File: src/rtl/uart_axi_probe_pkg.sv
// Shared opcodes, FSM state encoding and response-byte helpers for the UART/AXI debug probe.
package uart_axi_probe_pkg;

    localparam logic [7:0] OP_GPI_RD  = 8'h01;
    localparam logic [7:0] OP_GPO_RD  = 8'h02;
    localparam logic [7:0] OP_GPO_WR  = 8'h03;
    localparam logic [7:0] OP_ADDR_WR = 8'h04;
    localparam logic [7:0] OP_ADDR_RD = 8'h05;
    localparam logic [7:0] OP_CTRL_WR = 8'h06;
    localparam logic [7:0] OP_AXI_RD  = 8'h07;
    localparam logic [7:0] OP_AXI_WR  = 8'h08;

    localparam logic [7:0] STATUS_BASE = 8'h04;
    localparam logic [7:0] NAK         = 8'hEE;

    typedef enum logic [2:0] {
        IDLE,
        RX_PLD,
        AXI_AR,
        AXI_R,
        AXI_AW,
        AXI_B,
        TX
    } state_t;

    function automatic logic [7:0] status_byte(input logic [1:0] resp);
        return STATUS_BASE | {6'b0, resp};
    endfunction

    function automatic int unsigned max3(input int unsigned a, input int unsigned b,
                                         input int unsigned c);
        int unsigned m;
        m = (a > b) ? a : b;
        return (m > c) ? m : c;
    endfunction

endpackage

File: src/rtl/uart_axi_probe_if.sv
// Host byte channels plus the single-beat AXI4-Lite master bus of the probe.
interface uart_axi_probe_if #(
    parameter int unsigned AXI_DW = 32
);
    logic                  rx_valid;
    logic [7:0]            rx_data;
    logic                  rx_ready;
    logic                  tx_valid;
    logic [7:0]            tx_data;
    logic                  tx_ready;

    logic [31:0]           m_axi_araddr;
    logic [2:0]            m_axi_arsize;
    logic                  m_axi_arvalid;
    logic                  m_axi_arready;
    logic [AXI_DW-1:0]     m_axi_rdata;
    logic [1:0]            m_axi_rresp;
    logic                  m_axi_rvalid;
    logic                  m_axi_rready;
    logic [31:0]           m_axi_awaddr;
    logic [2:0]            m_axi_awsize;
    logic                  m_axi_awvalid;
    logic                  m_axi_awready;
    logic [AXI_DW-1:0]     m_axi_wdata;
    logic [AXI_DW/8-1:0]   m_axi_wstrb;
    logic                  m_axi_wvalid;
    logic                  m_axi_wready;
    logic [1:0]            m_axi_bresp;
    logic                  m_axi_bvalid;
    logic                  m_axi_bready;

    modport master (
        input  rx_valid, rx_data, output rx_ready,
        output tx_valid, tx_data, input  tx_ready,
        output m_axi_araddr, m_axi_arsize, m_axi_arvalid, input m_axi_arready,
        input  m_axi_rdata, m_axi_rresp, m_axi_rvalid, output m_axi_rready,
        output m_axi_awaddr, m_axi_awsize, m_axi_awvalid, input m_axi_awready,
        output m_axi_wdata, m_axi_wstrb, m_axi_wvalid, input m_axi_wready,
        input  m_axi_bresp, m_axi_bvalid, output m_axi_bready
    );

    modport slave (
        output rx_valid, rx_data, input  rx_ready,
        input  tx_valid, tx_data, output tx_ready,
        input  m_axi_araddr, m_axi_arsize, m_axi_arvalid, output m_axi_arready,
        output m_axi_rdata, m_axi_rresp, m_axi_rvalid, input m_axi_rready,
        input  m_axi_awaddr, m_axi_awsize, m_axi_awvalid, output m_axi_awready,
        input  m_axi_wdata, m_axi_wstrb, m_axi_wvalid, output m_axi_wready,
        output m_axi_bresp, m_axi_bvalid, input m_axi_bready
    );

endinterface

File: src/rtl/uart_axi_probe_bytebuf.sv
// Byte-indexed buffer with a byte counter: assembles rx payloads and serialises tx responses LSB first.
module uart_axi_probe_bytebuf #(
    parameter int unsigned NBYTES = 4,
    parameter int unsigned CW     = $clog2(NBYTES + 1)
) (
    input  logic                clk,
    input  logic                m_aresetn,
    input  logic                load,
    input  logic [NBYTES*8-1:0] load_data,
    input  logic [CW-1:0]       load_len,
    input  logic                push,
    input  logic [7:0]          push_byte,
    input  logic                shift,
    output logic [7:0]          byte_out,
    output logic [NBYTES*8-1:0] merged,
    output logic                last
);

    logic [NBYTES*8-1:0] data_q;
    logic [CW-1:0]       cnt;
    logic [CW-1:0]       len;

    // merged is the buffer with the incoming byte already in place, so a
    // consumer can commit the whole field on the cycle the last byte lands.
    always_comb begin
        merged = data_q;
        for (int unsigned i = 0; i < NBYTES; i++) begin
            if (cnt == CW'(i)) merged[i*8 +: 8] = push_byte;
        end
    end

    always_comb begin
        byte_out = '0;
        for (int unsigned i = 0; i < NBYTES; i++) begin
            if (cnt == CW'(i)) byte_out = data_q[i*8 +: 8];
        end
    end

    assign last = (cnt == len - CW'(1));

    always_ff @(posedge clk or negedge m_aresetn) begin
        if (!m_aresetn) begin
            data_q <= '0;
            cnt    <= '0;
            len    <= '0;
        end else if (load) begin
            data_q <= load_data;
            cnt    <= '0;
            len    <= load_len;
        end else if (push) begin
            data_q <= merged;
            cnt    <= cnt + CW'(1);
        end else if (shift) begin
            cnt    <= cnt + CW'(1);
        end
    end

endmodule

File: src/rtl/uart_axi_probe.sv
// Byte-stream debug probe: decodes host commands, drives GPO, samples GPI and masters single AXI beats.
module uart_axi_probe
    import uart_axi_probe_pkg::*;
#(
    parameter int unsigned       GPIO_W        = 32,
    parameter int unsigned       AXI_DW        = 32,
    parameter logic [GPIO_W-1:0] GPO_ON_RESET  = '0,
    parameter logic [31:0]       ADDR_ON_RESET = 32'h0
) (
    input  logic               clk,
    input  logic               m_aresetn,
    output logic [GPIO_W-1:0]  gpo,
    input  logic [GPIO_W-1:0]  gpi,
    uart_axi_probe_if.master   bus
);

    localparam int unsigned GB     = GPIO_W / 8;
    localparam int unsigned NB     = AXI_DW / 8;
    localparam int unsigned NBYTES = max3(GB, NB, 4);
    localparam int unsigned CW     = $clog2(NBYTES + 1);
    localparam int unsigned BW     = NBYTES * 8;
    localparam logic [2:0]  AXSIZE = 3'($clog2(NB));

    state_t              state;
    logic [7:0]          cmd;
    logic [GPIO_W-1:0]   gpo_q;
    logic [31:0]         addr;
    logic                ae;
    logic                rx_ready_q;
    logic                tx_valid_q;
    logic                arvalid_q;
    logic                rready_q;
    logic                awvalid_q;
    logic                wvalid_q;
    logic                bready_q;
    logic [AXI_DW-1:0]   wdata_q;
    logic [1:0]          status_q;
    logic                status_pend;

    logic                rx_hs, tx_hs, r_hs, b_hs;
    logic                buf_load, buf_push, buf_shift, buf_last;
    logic [BW-1:0]       buf_load_data, buf_merged;
    logic [CW-1:0]       buf_load_len;
    logic [7:0]          buf_byte;

    assign rx_hs = bus.rx_valid && rx_ready_q;
    assign tx_hs = tx_valid_q && bus.tx_ready;
    assign r_hs  = rready_q && bus.m_axi_rvalid;
    assign b_hs  = bready_q && bus.m_axi_bvalid;

    assign gpo               = gpo_q;
    assign bus.rx_ready      = rx_ready_q;
    assign bus.tx_valid      = tx_valid_q;
    assign bus.tx_data       = buf_byte;
    assign bus.m_axi_araddr  = addr;
    assign bus.m_axi_arsize  = AXSIZE;
    assign bus.m_axi_arvalid = arvalid_q;
    assign bus.m_axi_rready  = rready_q;
    assign bus.m_axi_awaddr  = addr;
    assign bus.m_axi_awsize  = AXSIZE;
    assign bus.m_axi_awvalid = awvalid_q;
    assign bus.m_axi_wdata   = wdata_q;
    assign bus.m_axi_wstrb   = '1;
    assign bus.m_axi_wvalid  = wvalid_q;
    assign bus.m_axi_bready  = bready_q;

    // Buffer control: snapshots and response data are loaded on the very
    // handshake that moves the FSM into TX or RX_PLD.
    always_comb begin
        buf_load      = 1'b0;
        buf_load_data = '0;
        buf_load_len  = '0;
        buf_push      = 1'b0;
        buf_shift     = 1'b0;
        case (state)
            IDLE: begin
                if (rx_hs) begin
                    buf_load = 1'b1;
                    case (bus.rx_data)
                        OP_GPI_RD: begin
                            buf_load_data[GPIO_W-1:0] = gpi;
                            buf_load_len = CW'(GB);
                        end
                        OP_GPO_RD: begin
                            buf_load_data[GPIO_W-1:0] = gpo_q;
                            buf_load_len = CW'(GB);
                        end
                        OP_GPO_WR:  buf_load_len = CW'(GB);
                        OP_ADDR_WR: buf_load_len = CW'(4);
                        OP_ADDR_RD: begin
                            buf_load_data[31:0] = addr;
                            buf_load_len = CW'(4);
                        end
                        OP_CTRL_WR: buf_load_len = CW'(1);
                        OP_AXI_RD:  buf_load = 1'b0;
                        OP_AXI_WR:  buf_load_len = CW'(NB);
                        default: begin
                            buf_load_data[7:0] = NAK;
                            buf_load_len = CW'(1);
                        end
                    endcase
                end
            end
            RX_PLD: buf_push = rx_hs;
            AXI_R: begin
                if (r_hs) begin
                    buf_load = 1'b1;
                    buf_load_data[AXI_DW-1:0] = bus.m_axi_rdata;
                    buf_load_len = CW'(NB);
                end
            end
            AXI_B: begin
                if (b_hs) begin
                    buf_load = 1'b1;
                    buf_load_data[7:0] = status_byte(bus.m_axi_bresp);
                    buf_load_len = CW'(1);
                end
            end
            TX: begin
                if (tx_hs) begin
                    if (buf_last) begin
                        // AXI_RD: data bytes drained, follow with the status byte
                        if (status_pend) begin
                            buf_load = 1'b1;
                            buf_load_data[7:0] = status_byte(status_q);
                            buf_load_len = CW'(1);
                        end
                    end else begin
                        buf_shift = 1'b1;
                    end
                end
            end
            default: ;
        endcase
    end

    uart_axi_probe_bytebuf #(
        .NBYTES (NBYTES),
        .CW     (CW)
    ) u_bytebuf (
        .clk       (clk),
        .m_aresetn (m_aresetn),
        .load      (buf_load),
        .load_data (buf_load_data),
        .load_len  (buf_load_len),
        .push      (buf_push),
        .push_byte (bus.rx_data),
        .shift     (buf_shift),
        .byte_out  (buf_byte),
        .merged    (buf_merged),
        .last      (buf_last)
    );

    always_ff @(posedge clk or negedge m_aresetn) begin
        if (!m_aresetn) begin
            state       <= IDLE;
            cmd         <= '0;
            gpo_q       <= GPO_ON_RESET;
            addr        <= ADDR_ON_RESET;
            ae          <= 1'b0;
            rx_ready_q  <= 1'b0;
            tx_valid_q  <= 1'b0;
            arvalid_q   <= 1'b0;
            rready_q    <= 1'b0;
            awvalid_q   <= 1'b0;
            wvalid_q    <= 1'b0;
            bready_q    <= 1'b0;
            wdata_q     <= '0;
            status_q    <= '0;
            status_pend <= 1'b0;
        end else begin
            case (state)
                IDLE: begin
                    rx_ready_q <= 1'b1;
                    if (rx_hs) begin
                        cmd <= bus.rx_data;
                        case (bus.rx_data)
                            OP_GPO_WR, OP_ADDR_WR, OP_CTRL_WR, OP_AXI_WR: state <= RX_PLD;
                            OP_AXI_RD: begin
                                state      <= AXI_AR;
                                arvalid_q  <= 1'b1;
                                rx_ready_q <= 1'b0;
                            end
                            default: begin
                                state       <= TX;
                                tx_valid_q  <= 1'b1;
                                rx_ready_q  <= 1'b0;
                                status_pend <= 1'b0;
                            end
                        endcase
                    end
                end
                RX_PLD: begin
                    if (rx_hs && buf_last) begin
                        state <= IDLE;
                        case (cmd)
                            OP_GPO_WR:  gpo_q <= buf_merged[GPIO_W-1:0];
                            OP_ADDR_WR: addr  <= buf_merged[31:0];
                            OP_AXI_WR: begin
                                wdata_q    <= buf_merged[AXI_DW-1:0];
                                awvalid_q  <= 1'b1;
                                wvalid_q   <= 1'b1;
                                rx_ready_q <= 1'b0;
                                state      <= AXI_AW;
                            end
                            default:    ae <= bus.rx_data[0];
                        endcase
                    end
                end
                AXI_AR: begin
                    if (bus.m_axi_arready) begin
                        arvalid_q <= 1'b0;
                        rready_q  <= 1'b1;
                        state     <= AXI_R;
                    end
                end
                AXI_R: begin
                    if (r_hs) begin
                        rready_q    <= 1'b0;
                        status_q    <= bus.m_axi_rresp;
                        status_pend <= 1'b1;
                        tx_valid_q  <= 1'b1;
                        state       <= TX;
                        if (ae) addr <= addr + 32'(NB);
                    end
                end
                AXI_AW: begin
                    if (bus.m_axi_awready) awvalid_q <= 1'b0;
                    if (bus.m_axi_wready)  wvalid_q  <= 1'b0;
                    if ((!awvalid_q || bus.m_axi_awready) && (!wvalid_q || bus.m_axi_wready)) begin
                        bready_q <= 1'b1;
                        state    <= AXI_B;
                    end
                end
                AXI_B: begin
                    if (b_hs) begin
                        bready_q    <= 1'b0;
                        status_pend <= 1'b0;
                        tx_valid_q  <= 1'b1;
                        state       <= TX;
                        if (ae) addr <= addr + 32'(NB);
                    end
                end
                TX: begin
                    if (tx_hs && buf_last) begin
                        if (status_pend) begin
                            status_pend <= 1'b0;
                        end else begin
                            tx_valid_q <= 1'b0;
                            rx_ready_q <= 1'b1;
                            state      <= IDLE;
                        end
                    end
                end
                default: state <= IDLE;
            endcase
        end
    end

endmodule
File: src/flat_wrapper.sv
// flat-port wrapper written by rule: the top's interface ports become plain ports
module uart_axi_probe_flat import uart_axi_probe_pkg::*;
#(
    parameter int unsigned       GPIO_W        = 32,
    parameter int unsigned       AXI_DW        = 32,
    parameter logic [GPIO_W-1:0] GPO_ON_RESET  = '0,
    parameter logic [31:0]       ADDR_ON_RESET = 32'h0
)
  (clk, m_aresetn, gpo, gpi, bus_rx_valid, bus_rx_data, bus_rx_ready, bus_tx_valid, bus_tx_data, bus_tx_ready, bus_m_axi_araddr, bus_m_axi_arsize, bus_m_axi_arvalid, bus_m_axi_arready, bus_m_axi_rdata, bus_m_axi_rresp, bus_m_axi_rvalid, bus_m_axi_rready, bus_m_axi_awaddr, bus_m_axi_awsize, bus_m_axi_awvalid, bus_m_axi_awready, bus_m_axi_wdata, bus_m_axi_wstrb, bus_m_axi_wvalid, bus_m_axi_wready, bus_m_axi_bresp, bus_m_axi_bvalid, bus_m_axi_bready);
  uart_axi_probe_if #(.AXI_DW(AXI_DW)) bus_i ();
  input  logic clk;
  input  logic m_aresetn;
  output logic [GPIO_W-1:0] gpo;
  input  logic [GPIO_W-1:0] gpi;
  input wire logic [$bits(bus_i.rx_valid)-1:0] bus_rx_valid;
  input wire logic [$bits(bus_i.rx_data)-1:0] bus_rx_data;
  output wire logic [$bits(bus_i.rx_ready)-1:0] bus_rx_ready;
  output wire logic [$bits(bus_i.tx_valid)-1:0] bus_tx_valid;
  output wire logic [$bits(bus_i.tx_data)-1:0] bus_tx_data;
  input wire logic [$bits(bus_i.tx_ready)-1:0] bus_tx_ready;
  output wire logic [$bits(bus_i.m_axi_araddr)-1:0] bus_m_axi_araddr;
  output wire logic [$bits(bus_i.m_axi_arsize)-1:0] bus_m_axi_arsize;
  output wire logic [$bits(bus_i.m_axi_arvalid)-1:0] bus_m_axi_arvalid;
  input wire logic [$bits(bus_i.m_axi_arready)-1:0] bus_m_axi_arready;
  input wire logic [$bits(bus_i.m_axi_rdata)-1:0] bus_m_axi_rdata;
  input wire logic [$bits(bus_i.m_axi_rresp)-1:0] bus_m_axi_rresp;
  input wire logic [$bits(bus_i.m_axi_rvalid)-1:0] bus_m_axi_rvalid;
  output wire logic [$bits(bus_i.m_axi_rready)-1:0] bus_m_axi_rready;
  output wire logic [$bits(bus_i.m_axi_awaddr)-1:0] bus_m_axi_awaddr;
  output wire logic [$bits(bus_i.m_axi_awsize)-1:0] bus_m_axi_awsize;
  output wire logic [$bits(bus_i.m_axi_awvalid)-1:0] bus_m_axi_awvalid;
  input wire logic [$bits(bus_i.m_axi_awready)-1:0] bus_m_axi_awready;
  output wire logic [$bits(bus_i.m_axi_wdata)-1:0] bus_m_axi_wdata;
  output wire logic [$bits(bus_i.m_axi_wstrb)-1:0] bus_m_axi_wstrb;
  output wire logic [$bits(bus_i.m_axi_wvalid)-1:0] bus_m_axi_wvalid;
  input wire logic [$bits(bus_i.m_axi_wready)-1:0] bus_m_axi_wready;
  input wire logic [$bits(bus_i.m_axi_bresp)-1:0] bus_m_axi_bresp;
  input wire logic [$bits(bus_i.m_axi_bvalid)-1:0] bus_m_axi_bvalid;
  output wire logic [$bits(bus_i.m_axi_bready)-1:0] bus_m_axi_bready;
  assign bus_i.rx_valid = bus_rx_valid;
  assign bus_i.rx_data = bus_rx_data;
  assign bus_rx_ready = bus_i.rx_ready;
  assign bus_tx_valid = bus_i.tx_valid;
  assign bus_tx_data = bus_i.tx_data;
  assign bus_i.tx_ready = bus_tx_ready;
  assign bus_m_axi_araddr = bus_i.m_axi_araddr;
  assign bus_m_axi_arsize = bus_i.m_axi_arsize;
  assign bus_m_axi_arvalid = bus_i.m_axi_arvalid;
  assign bus_i.m_axi_arready = bus_m_axi_arready;
  assign bus_i.m_axi_rdata = bus_m_axi_rdata;
  assign bus_i.m_axi_rresp = bus_m_axi_rresp;
  assign bus_i.m_axi_rvalid = bus_m_axi_rvalid;
  assign bus_m_axi_rready = bus_i.m_axi_rready;
  assign bus_m_axi_awaddr = bus_i.m_axi_awaddr;
  assign bus_m_axi_awsize = bus_i.m_axi_awsize;
  assign bus_m_axi_awvalid = bus_i.m_axi_awvalid;
  assign bus_i.m_axi_awready = bus_m_axi_awready;
  assign bus_m_axi_wdata = bus_i.m_axi_wdata;
  assign bus_m_axi_wstrb = bus_i.m_axi_wstrb;
  assign bus_m_axi_wvalid = bus_i.m_axi_wvalid;
  assign bus_i.m_axi_wready = bus_m_axi_wready;
  assign bus_i.m_axi_bresp = bus_m_axi_bresp;
  assign bus_i.m_axi_bvalid = bus_m_axi_bvalid;
  assign bus_m_axi_bready = bus_i.m_axi_bready;
  uart_axi_probe #(.GPIO_W(GPIO_W), .AXI_DW(AXI_DW), .GPO_ON_RESET(GPO_ON_RESET), .ADDR_ON_RESET(ADDR_ON_RESET)) u_core (.clk(clk), .m_aresetn(m_aresetn), .gpo(gpo), .gpi(gpi), .bus(bus_i));
endmodule
File: config.mk
export PLATFORM = asap7
export DESIGN_NAME = uart_axi_probe_flat
export DESIGN_NICKNAME = d
export VERILOG_FILES = /design/src/rtl/uart_axi_probe_pkg.sv /design/src/rtl/uart_axi_probe_if.sv /design/src/rtl/uart_axi_probe_bytebuf.sv /design/src/rtl/uart_axi_probe.sv /design/src/flat_wrapper.sv
export SDC_FILE = /design/constraint.sdc
export NUM_CORES = 1
export LEC_CHECK = 0
export ABC_AREA = 1
export BUFFER_PORTS_ARGS = -buffer_cell BUFx2_ASAP7_75t_R
export CORE_ASPECT_RATIO = 1.4
export CORE_UTILIZATION = 53
export CORNER = BC
export CTS_BUF_LIST = BUFx4_ASAP7_75t_R BUFx8_ASAP7_75t_R
export DETAILED_ROUTE_END_ITERATION = 12
export GPL_TIMING_DRIVEN = 1
export PLACE_DENSITY = 0.86
export SYNTH_ARGS = -nofsm -noshare
export SYNTH_HDL_FRONTEND = slang
export SYNTH_HIERARCHICAL = 1
export SYNTH_MINIMUM_KEEP_SIZE = 0
export SYNTH_SLANG_ARGS = --single-unit
File: constraint.sdc
# times in ps, capacitances in fF
create_clock -name clk -period 300 [get_ports clk]
set_input_delay 60 -clock clk [delete_from_list [all_inputs] [get_ports clk]]
set_output_delay 60 -clock clk [all_outputs]
set_load 1 [all_outputs]
==> results.ini, run 1 <==
[flow_run]
cap_viol_max_count=0

[power_and_ir_drop]
ir_drop_uv=6940
seqPwrFrac_pct=27.1
power_leakage_nw=108
power.switching_mw=1.74
p_clk_share_pct=16.9
p_int_mw=1.89
power_mw=3.64
switching_share_pct=47.9
power.density_nw_per_um2=17700
combPwrFrac_pct=56.0

[synthesis]
synth_cell_types=36
synth.most_common_cell=INVx1
synth.avg_cell_area_um2=0.120
synthesis.area_um2=176
ys_top_cells_by_area=DFFASRHQNx1, NOR2x1, OAI21x1, AO21x1, INVx1
synth_top_area_share_pct=33.6
ys_seq_elements=156
synth_flop_cell=DFFASRHQNx1
yosysTopAreaCell=DFFASRHQNx1
yosysSeqAreaShare_pct=33.6
ys_top_cells_by_count=INVx1, NOR2x1, AO21x1, DFFASRHQNx1, NAND2x1
synthCells=1462
ys_warn_count=34
async_flop_share_pct=100

[cts]
htreeDepth=4
clock_latency_ps=50
clock_sinks=156
cts_root_buf=BUFx8
cts_tree=built
clkTransAtPathRegs_ps=12
cts_made_buffers=17
clk_path_buf_depth=2

[outcome]
status=complete, but fails checks
violations=negative setup slack

[route]
vias=14100
drtIter0Drc=293
ant_nets=0
firstDrtPassIters=4
viasPerCell=7.13
wire_per_inst_um=2.34
finalWirelength_um=4640
drc=0

[worst_setup_path]
cp_slowest_cell=DFFASRHQNx1
cp-start-kind=flip-flop
critPathMaxStageDelay_ps=62
critPathRequiredTime_ps=345
r2r_setup_slack_ps=-4
worstSetupPathType=reg -> reg
cp_max_fo=52
end_kind=flip-flop
cp_cell_sequence=INVx3, AND3x2, NOR2x2, BUFx6f, AND2x2, AO21x1, AOI21x1, NOR2x1
critPathArrivalTime_ps=349

[timing]
rsz0062_at_grt=yes
finalSetupViolCount=2
skew_ps=3.70
max_freq_ghz=3.29
fin_crit_sh_pct=101
period_needed_ps=304
slew_headroom_pct=32.9
hold_viol=0
worst_slew_pin_slew_ps=215
worst_slack_ps=-3.95
report.final.slew_viol_count=0

[placed_design]
dp_hpwl_um=3640
gp_congestion=0.607
dp_slack_ps=14.9
port_buffers=227
dp.cells=1935

[layout]
diodes=0
syn2layout_area_growth_pct=16.9
final_nets=1895
instances_no_fill=1977
drive_above_1_share_pct=22.3

[floorplanning]
die_h_um=23.5
design.core.area_um2=327
io_pins=238
die_area_um2=409
fp-row-count=79
start_util_pct=53.7
die_x_um=17.4

[global_routing]
grt_usage_pct=13.5
grt_overflow_total=0
grt_pass1_wl_um=6970
grt_max_degree=53
grt_pass1_vias=13000

[min_path]
hold_path.class=in -> async

metal layers:
layer / global-route usage [%] / wire length, um / share of wire, %
M7: 0 / 0 / 0
M6: 0 / 0 / 0
M5: 3.04 / 137 / 3.0
M4: 3.94 / 598 / 13
M3: 30.4 / 2520 / 54
M2: 28.0 / 1380 / 30
registers in the layout, summed over array words and instances (netlist names), 2 cells and up:
signal                   count
u_core/status_q              2
u_core/bus.m_axi_wdata      32
u_core/gpo                  32
u_core/u_bytebuf/data_q     32
u_core/bus.m_axi_araddr     32
u_core/cmd                   8
u_core/u_bytebuf/len         3
u_core/state                 3
u_core/u_bytebuf/cnt         3
path summary, 6_finish.rpt:
| check | cells past startpoint | end | from |
|---|---|---|---|
| worst max-delay path | 8 | u_core/bus.m_axi_araddr[29]$_DFFE_PN0P_ | u_core/state[2]$_DFFE_PN0P_ |
| worst min-delay path | 1 | u_core/bus.m_axi_wdata[18]$_DFFE_PN0P_ | m_aresetn |
| worst max register to register | 8 | u_core/bus.m_axi_araddr[29]$_DFFE_PN0P_ | u_core/state[2]$_DFFE_PN0P_ |
| worst min register to register | 1 | u_core/bus.tx_valid$_DFFE_PN0P_ | u_core/bus.tx_valid$_DFFE_PN0P_ |
| max in group asynchronous | 2 | u_core/cmd[3]$_DFFE_PN0P_ | m_aresetn |
| min in group clk | 2 | u_core/status_q[0]$_DFFE_PN0P_ | bus_m_axi_rresp[0] |
what timing repair did:
item | CTS | global route
gates cloned | 2 | 0
pin swaps | 2 | 2
gates resized for setup | 11 | 8
setup buffers | 8 | 4
hold buffers | 0 | 0
endpoints found under the setup margin | 8 | 45
cell families after synthesis:
kind of cell	after synthesis	share of synthesized area (%)
other	3	0.0747
flip-flops	156	33.6
XOR/XNOR	8	0.730
AND/OR/NAND/NOR	490	27.6
AO/OA/AOI/OAI	410	25.6
buffers and inverters	395	12.4
metrics by stage:
step | hold WS [ps] | TNS [ps] | util [%] | cell area [um^2]
3_5_place_dp | 39.0 | 0 | 61.0 | 199
6_report | 19.7 | -4.35 | 62.8 | 205
4_1_cts | 20.0 | 0 | 62.6 | 205
5_1_grt | 18.6 | -0.460 | 62.8 | 205
3_3_place_gp | 38.3 | 0 | 61.0 | 199
2_1_floorplan | 36.7 | 0 | - | 183
placed cells by master (no fill, tap or decap), types with 16 or more instances in the layout:
cell	n
INVx1	265
BUFx2	226
NOR2x1	204
TIEHIx1	162
AO21x1	156
DFFASRHQNx1	156
NAND2x1	123
OAI21x1	121
AOI21x1	52
BUFx3	38
NAND3x1	36
AND3x1	34
AOI22x1	32
OAI22x1	28
AND2x2	27
NOR3x1	21
BUFx8	19
BUFx6f	16
power by group through the flow:
stage / registers [mW] / clock network (mW) / logic, mW
final: 0.984 / 0.615 / 2.04
after floorplan: 0.936 / 0 / 1.69
after CTS: 0.980 / 0.615 / 1.98
after detailed placement: 0.993 / 0 / 1.93
after global placement: 0.988 / 0 / 1.91
after global routing: 0.992 / 0.637 / 2.10
cell type report:
cell class / count / area, um^2
fillers: 1655 / 122
multi-input cells: 909 / 95.0
flip-flops and latches: 156 / 59.1
repair buffers: 285 / 23.0
inverters: 274 / 12.2
tie cells: 167 / 7.30
well taps: 158 / 4.61
clock buffers: 25 / 3.94
clock inverters: 3 / 0.190
critical path, delay by kind of cell, from the launching register on:
kind,cells,cell delay [ps]
AO/OA/AOI/OAI,2,29
flip-flops,1,62
buffers and inverters,2,36
AND/OR/NAND/NOR,4,104
No activity file was read; power rests on OpenSTA's default activity.
==> run 2: changes to the inputs <==
==> constraint.sdc (replaced) <==
# times in ps, capacitances in fF
create_clock -name clk -period 270 [get_ports clk]
set_input_delay 54 -clock clk [delete_from_list [all_inputs] [get_ports clk]]
set_output_delay 54 -clock clk [all_outputs]
set_load 1 [all_outputs]
==> results.ini, run 2 (synthesis gave the netlist of run 1 again) <==
[outcome]
status=complete, but fails checks
violations=negative setup slack

[timing]
skew_ps=4.24
period_needed_ps=283
worst_slack_ps=-12.7
whs_ps=7.21
hold_viol=0
slew_headroom_pct=40.1
rsz0062_at_grt=yes
worst_slew_pin_slew_ps=192
finalSetupViolCount=67
max_freq_ghz=3.54
fin_crit_sh_pct=105
report.final.slew_viol_count=0

[worst_setup_path]
r2r_setup_slack_ps=-13
cp-start-kind=flip-flop
end_kind=flip-flop
worstSetupPathType=reg -> reg
reg2reg_depth=9
critPathRequiredTime_ps=316
cp_max_fo=51
r2r_end=u_core/bus.m_axi_araddr[29]$_DFFE_PN0P_
critPathArrivalTime_ps=328
r2r-start=u_core/state[2]$_DFFE_PN0P_

[global_routing]
grt_max_degree=60
grt_overflow_total=0
grt_usage_pct=13.8
grt_pass1_wl_um=7140
grt_pass1_vias=13100

[route]
drc=0
ant_nets=0
vias=14700
wl_m2_um=1420
viasPerCell=7.15
finalWirelength_um=4920
wl_m4_um=636
drtIter0Drc=239
m3_length_um=2730
wire_per_inst_um=2.40
firstDrtPassIters=6

[power_and_ir_drop]
ir_drop_uv=6930
power_leakage_nw=124
power.density_nw_per_um2=20000

[floorplanning]
die_x_um=17.4
die_area_um2=409
design.core.area_um2=327
die_h_um=23.5
fp-row-count=79
io_pins=238
start_util_pct=53.7

[min_path]
hold_path.class=in -> async

[cts]
htreeDepth=4
cts_made_buffers=17
clock_sinks=156
clock_latency_ps=51
cts_tree=built
clkTransAtPathRegs_ps=14
clk_path_buf_depth=2
cts_root_buf=BUFx8

[layout]
fin_util_pct=66.5
layout_common_cells=INVx1, BUFx2, NOR2x1
drive_above_1_share_pct=27.6
diodes=0
syn2layout_area_growth_pct=23.7
final_nets=1969
multi_input_area_um2=97.8
fillCellCount=1585
seq_area_um2=59.1
final_common_cell=INVx1

[placed_design]
dp_hpwl_um=3680
gp_congestion=0.592
port_buffers=227

[flow_run]
cap_viol_max_count=0

## run 2: changes by cell type in the layout (fill, tap and decap cells not counted), moves of 14 or more
cell     before  now
BUFx6f       16   39
NAND2x1     123  109
NAND2x2       5   19
NOR2x1      204  184
NOR2x2       10   31
BUFx3        38   80
## run 2: timing repair
item                       in CTS  in global routing
resized for setup              24                 77
setup endpoints to repair       9                124
setup buffers                  21                 27
hold endpoints to repair        0                  0
pin swaps                       6                 19
hold buffers                    0                  0
cloned                          5                  8
## run 2: final cells by class
class / instances / area share [%]
well taps: 158 / 2.12
clock inverters: 11 / 0.376
multi-input cells: 910 / 45.0
flip-flops and latches: 156 / 27.2
inverters: 274 / 5.67
repair buffers: 358 / 14.7
clock buffers: 21 / 1.62
tie cells: 167 / 3.36
## run 2: metal layers
layer / up-vias / global-route usage, %
M4: 165 / 3.62
M2: 7952 / 27.8
M6: 0 / 0
M7: - / 0
M1: 5281 / -
M5: 2 / 2.93
M3: 1297 / 32.3
## run 2: report_power, final
part / total (mW) / internal [mW] / switching [mW] / leakage, nW
Combinational: 2.57 / 1.06 / 1.52 / 104
Clock: 0.702 / 0.353 / 0.349 / 3.60
Sequential: 1.08 / 0.857 / 0.219 / 16.2
Total: 4.35 / 2.27 / 2.08 / 124
## run 2: worst max-delay path by stage
stage                                         endpoint  depth (start not counted)                                start
3_3_place_gp   u_core/u_bytebuf/data_q[16]$_DFFE_PN0P_                         11                       bus_rx_data[7]
3_5_place_dp   u_core/u_bytebuf/data_q[20]$_DFFE_PN0P_                         11                       bus_rx_data[7]
5_1_grt                                 bus_tx_data[6]                          9  u_core/u_bytebuf/cnt[2]$_DFFE_PN0P_
4_1_cts                     u_core/gpo[17]$_DFFE_PN0P_                         11  u_core/u_bytebuf/cnt[2]$_DFFE_PN0P_
2_1_floorplan  u_core/u_bytebuf/data_q[10]$_DFFE_PN0P_                         16  u_core/u_bytebuf/cnt[1]$_DFFE_PN0P_
6_report       u_core/bus.m_axi_araddr[29]$_DFFE_PN0P_                          9          u_core/state[2]$_DFFE_PN0P_
## run 2: per-stage QoR
| step | power, mW | setup slack [ps] | instances | cell area (um^2) | setup TNS, ps |
|---|---|---|---|---|---|
| 3_3_place_gp | 3.30 | 1.91 | 1962 | 203 | 0 |
| 4_1_cts | 4.13 | -1.53 | 2020 | 211 | -6.36 |
| 2_1_floorplan | 2.95 | -12.3 | 1626 | 184 | -315 |
| 5_1_grt | 4.46 | -10.4 | 2055 | 217 | -469 |
| 3_5_place_dp | 3.33 | -0.194 | 1962 | 203 | -0.236 |
| 6_report | 4.35 | -12.7 | 2055 | 217 | -222 |
## run 2: critical path: stages, from the launching register on
cell and delay (ps):
DFFASRHQNx1 43, BUFx6f 17, INVx3 10, AND3x2 29, NOR2x2 12, BUFx6f 19
AND2x4 46, AO21x1 19, AOI21x1 10, NOR2x1 11
==> run 3: changes to the inputs <==
--- a/config.mk
+++ b/config.mk
@@ -8,12 +8,11 @@
 export ABC_AREA = 1
 export BUFFER_PORTS_ARGS = -buffer_cell BUFx2_ASAP7_75t_R
 export CORE_ASPECT_RATIO = 1.4
-export CORE_UTILIZATION = 53
+export CORE_UTILIZATION = 52
 export CORNER = BC
-export CTS_BUF_LIST = BUFx4_ASAP7_75t_R BUFx8_ASAP7_75t_R
 export DETAILED_ROUTE_END_ITERATION = 12
 export GPL_TIMING_DRIVEN = 1
-export PLACE_DENSITY = 0.86
+export PLACE_DENSITY = 0.85
 export SYNTH_ARGS = -nofsm -noshare
 export SYNTH_HDL_FRONTEND = slang
 export SYNTH_HIERARCHICAL = 1
==> results.ini, run 3 (synthesis gave the netlist of run 1 again) <==
[worst_setup_path]
end_kind=flip-flop
worstSetupPathType=reg -> reg
reg2reg_depth=11
critPathRequiredTime_ps=314
r2r_end=u_core/gpo[15]$_DFFE_PN0P_
r2r_setup_slack_ps=-16
cp-start-kind=flip-flop
cp_max_fo=7
r2r-start=u_core/u_bytebuf/cnt[2]$_DFFE_PN0P_
critPathArrivalTime_ps=330

[global_routing]
grt_pass1_wl_um=7250
grt_pass1_vias=13400
grt_overflow_total=0
grt_usage_pct=14.0
grt_max_degree=37

[route]
firstDrtPassIters=6
finalWirelength_um=4980
drc=0
wire_per_inst_um=2.43
wl_m2_um=1390
m3_length_um=2700
drtIter0Drc=262
wl_m4_um=689
viasPerCell=7.17
ant_nets=0
vias=14700

[timing]
finalSetupViolCount=96
report.final.slew_viol_count=0
max_freq_ghz=3.50
worst_slew_pin_slew_ps=128
worst_slack_ps=-16.1
period_needed_ps=286
slew_headroom_pct=60.1
timing.setup.tns_ps=-840
fin_crit_sh_pct=106
hold_viol=0
whs_ps=5.07
skew_ps=5.81
rsz0062_at_grt=yes

[layout]
fin_util_pct=65.6
fillCellCount=1547
instances_no_fill=2049
diodes=0
final_common_cell=INVx1
layout_common_cells=INVx1, BUFx2, NOR2x1
multi_input_area_um2=97.2
final_nets=1963
seq_area_um2=59.1
syn2layout_area_growth_pct=25.0
drive_above_1_share_pct=27.0

[cts]
cts_made_buffers=17
clock_latency_ps=62
cts_root_buf=BUFx8
htreeDepth=4
clk_path_buf_depth=2
cts_tree=built
clock_sinks=156
clkTransAtPathRegs_ps=12

[power_and_ir_drop]
power_leakage_nw=128
ir_drop_uv=9140
power.density_nw_per_um2=21300

[outcome]
violations=negative setup slack
status=complete, but fails checks

[min_path]
worst_hold_path.endpoint=u_core/status_q[1]$_DFFE_PN0P_
whs_path_depth=2
hold_path.class=in -> reg
hp-start=bus_m_axi_rresp[1]

[floorplanning]
die_area_um2=417
fp-row-count=80
die_h_um=23.8
start_util_pct=52.5
io_pins=238
design.core.area_um2=335
die_x_um=17.5

[placed_design]
gp_congestion=0.596
port_buffers=227
dp.cells=1965
dp_hpwl_um=3770

[flow_run]
cap_viol_max_count=0

[run 3: worst max path at each step]
stage	cells past startpoint	slack, ps	endpoint	start
2_1_floorplan	16	-12	u_core/u_bytebuf/data_q[10]$_DFFE_PN0P_	u_core/u_bytebuf/cnt[1]$_DFFE_PN0P_
3_5_place_dp	9	-3	u_core/u_bytebuf/cnt[2]$_DFFE_PN0P_	u_core/state[2]$_DFFE_PN0P_
6_report	11	-16	u_core/gpo[15]$_DFFE_PN0P_	u_core/u_bytebuf/cnt[2]$_DFFE_PN0P_
3_3_place_gp	12	3	u_core/u_bytebuf/data_q[12]$_DFFE_PN0P_	bus_rx_data[7]
5_1_grt	11	-18	u_core/gpo[4]$_DFFE_PN0P_	u_core/u_bytebuf/cnt[2]$_DFFE_PN0P_
4_1_cts	9	-12	bus_tx_data[0]	u_core/u_bytebuf/cnt[2]$_DFFE_PN0P_
[run 3: metal layers]
metal / vias up / GRT usage [%] / part of all wire [%]
M7: - / 0 / 0
M4: 173 / 4.28 / 14
M2: 7861 / 28.2 / 28
M3: 1388 / 31.9 / 54
M6: 0 / 0 / 0
M5: 0 / 3.25 / 3.9
M1: 5266 / - / -
[run 3: where the power goes]
| group | leakage, nW | switching [mW] | total, mW | internal [mW] |
|---|---|---|---|---|
| clock network | 6.90 | 0.386 | 1.10 | 0.714 |
| registers | 16.2 | 0.228 | 1.09 | 0.859 |
| logic | 105 | 1.48 | 2.48 | 1.01 |
[run 3: cell type report]
cell class,count,share of cell area [%]
timing repair buffer,353,14.6
inverter,274,5.58
tap,160,2.12
clock buffer,26,3.09
multi-input combinational,909,44.3
tie,167,3.33
clock inverter,4,0.146
sequential,156,26.9
[run 3: worst max-delay path: stages (launching register included)]
cell and delay [ps]:
DFFASRHQNx1 46, BUFx3 19, XOR2x2 24, XOR2x2 21, NOR2x2 9, AND3x1 23, NAND2x1 14, OR5x2 48
BUFx6f 19, BUFx12f 16, NOR2x1 10, AO21x1 13
[run 3: per-stage QoR]
| step | area (um^2) | setup slack [ps] | power, mW |
|---|---|---|---|
| after floorplan | 184 | -12.3 | 2.95 |
| after global placement | 203 | 3.28 | 3.30 |
| after global routing | 220 | -18.2 | 4.78 |
| final | 220 | -16.1 | 4.67 |
| after CTS | 214 | -11.7 | 4.55 |
| after detailed placement | 203 | -3.05 | 3.34 |
[run 3: repair_timing]
item                                    in CTS  in global routing
endpoints found under the hold margin        0                  2
hold buffers                                 0                  1
gates resized for setup                     39                 46
endpoints found under the setup margin      40                125
pin swaps                                   13                 29
setup buffers                               18                 25
gates cloned                                 4                  6
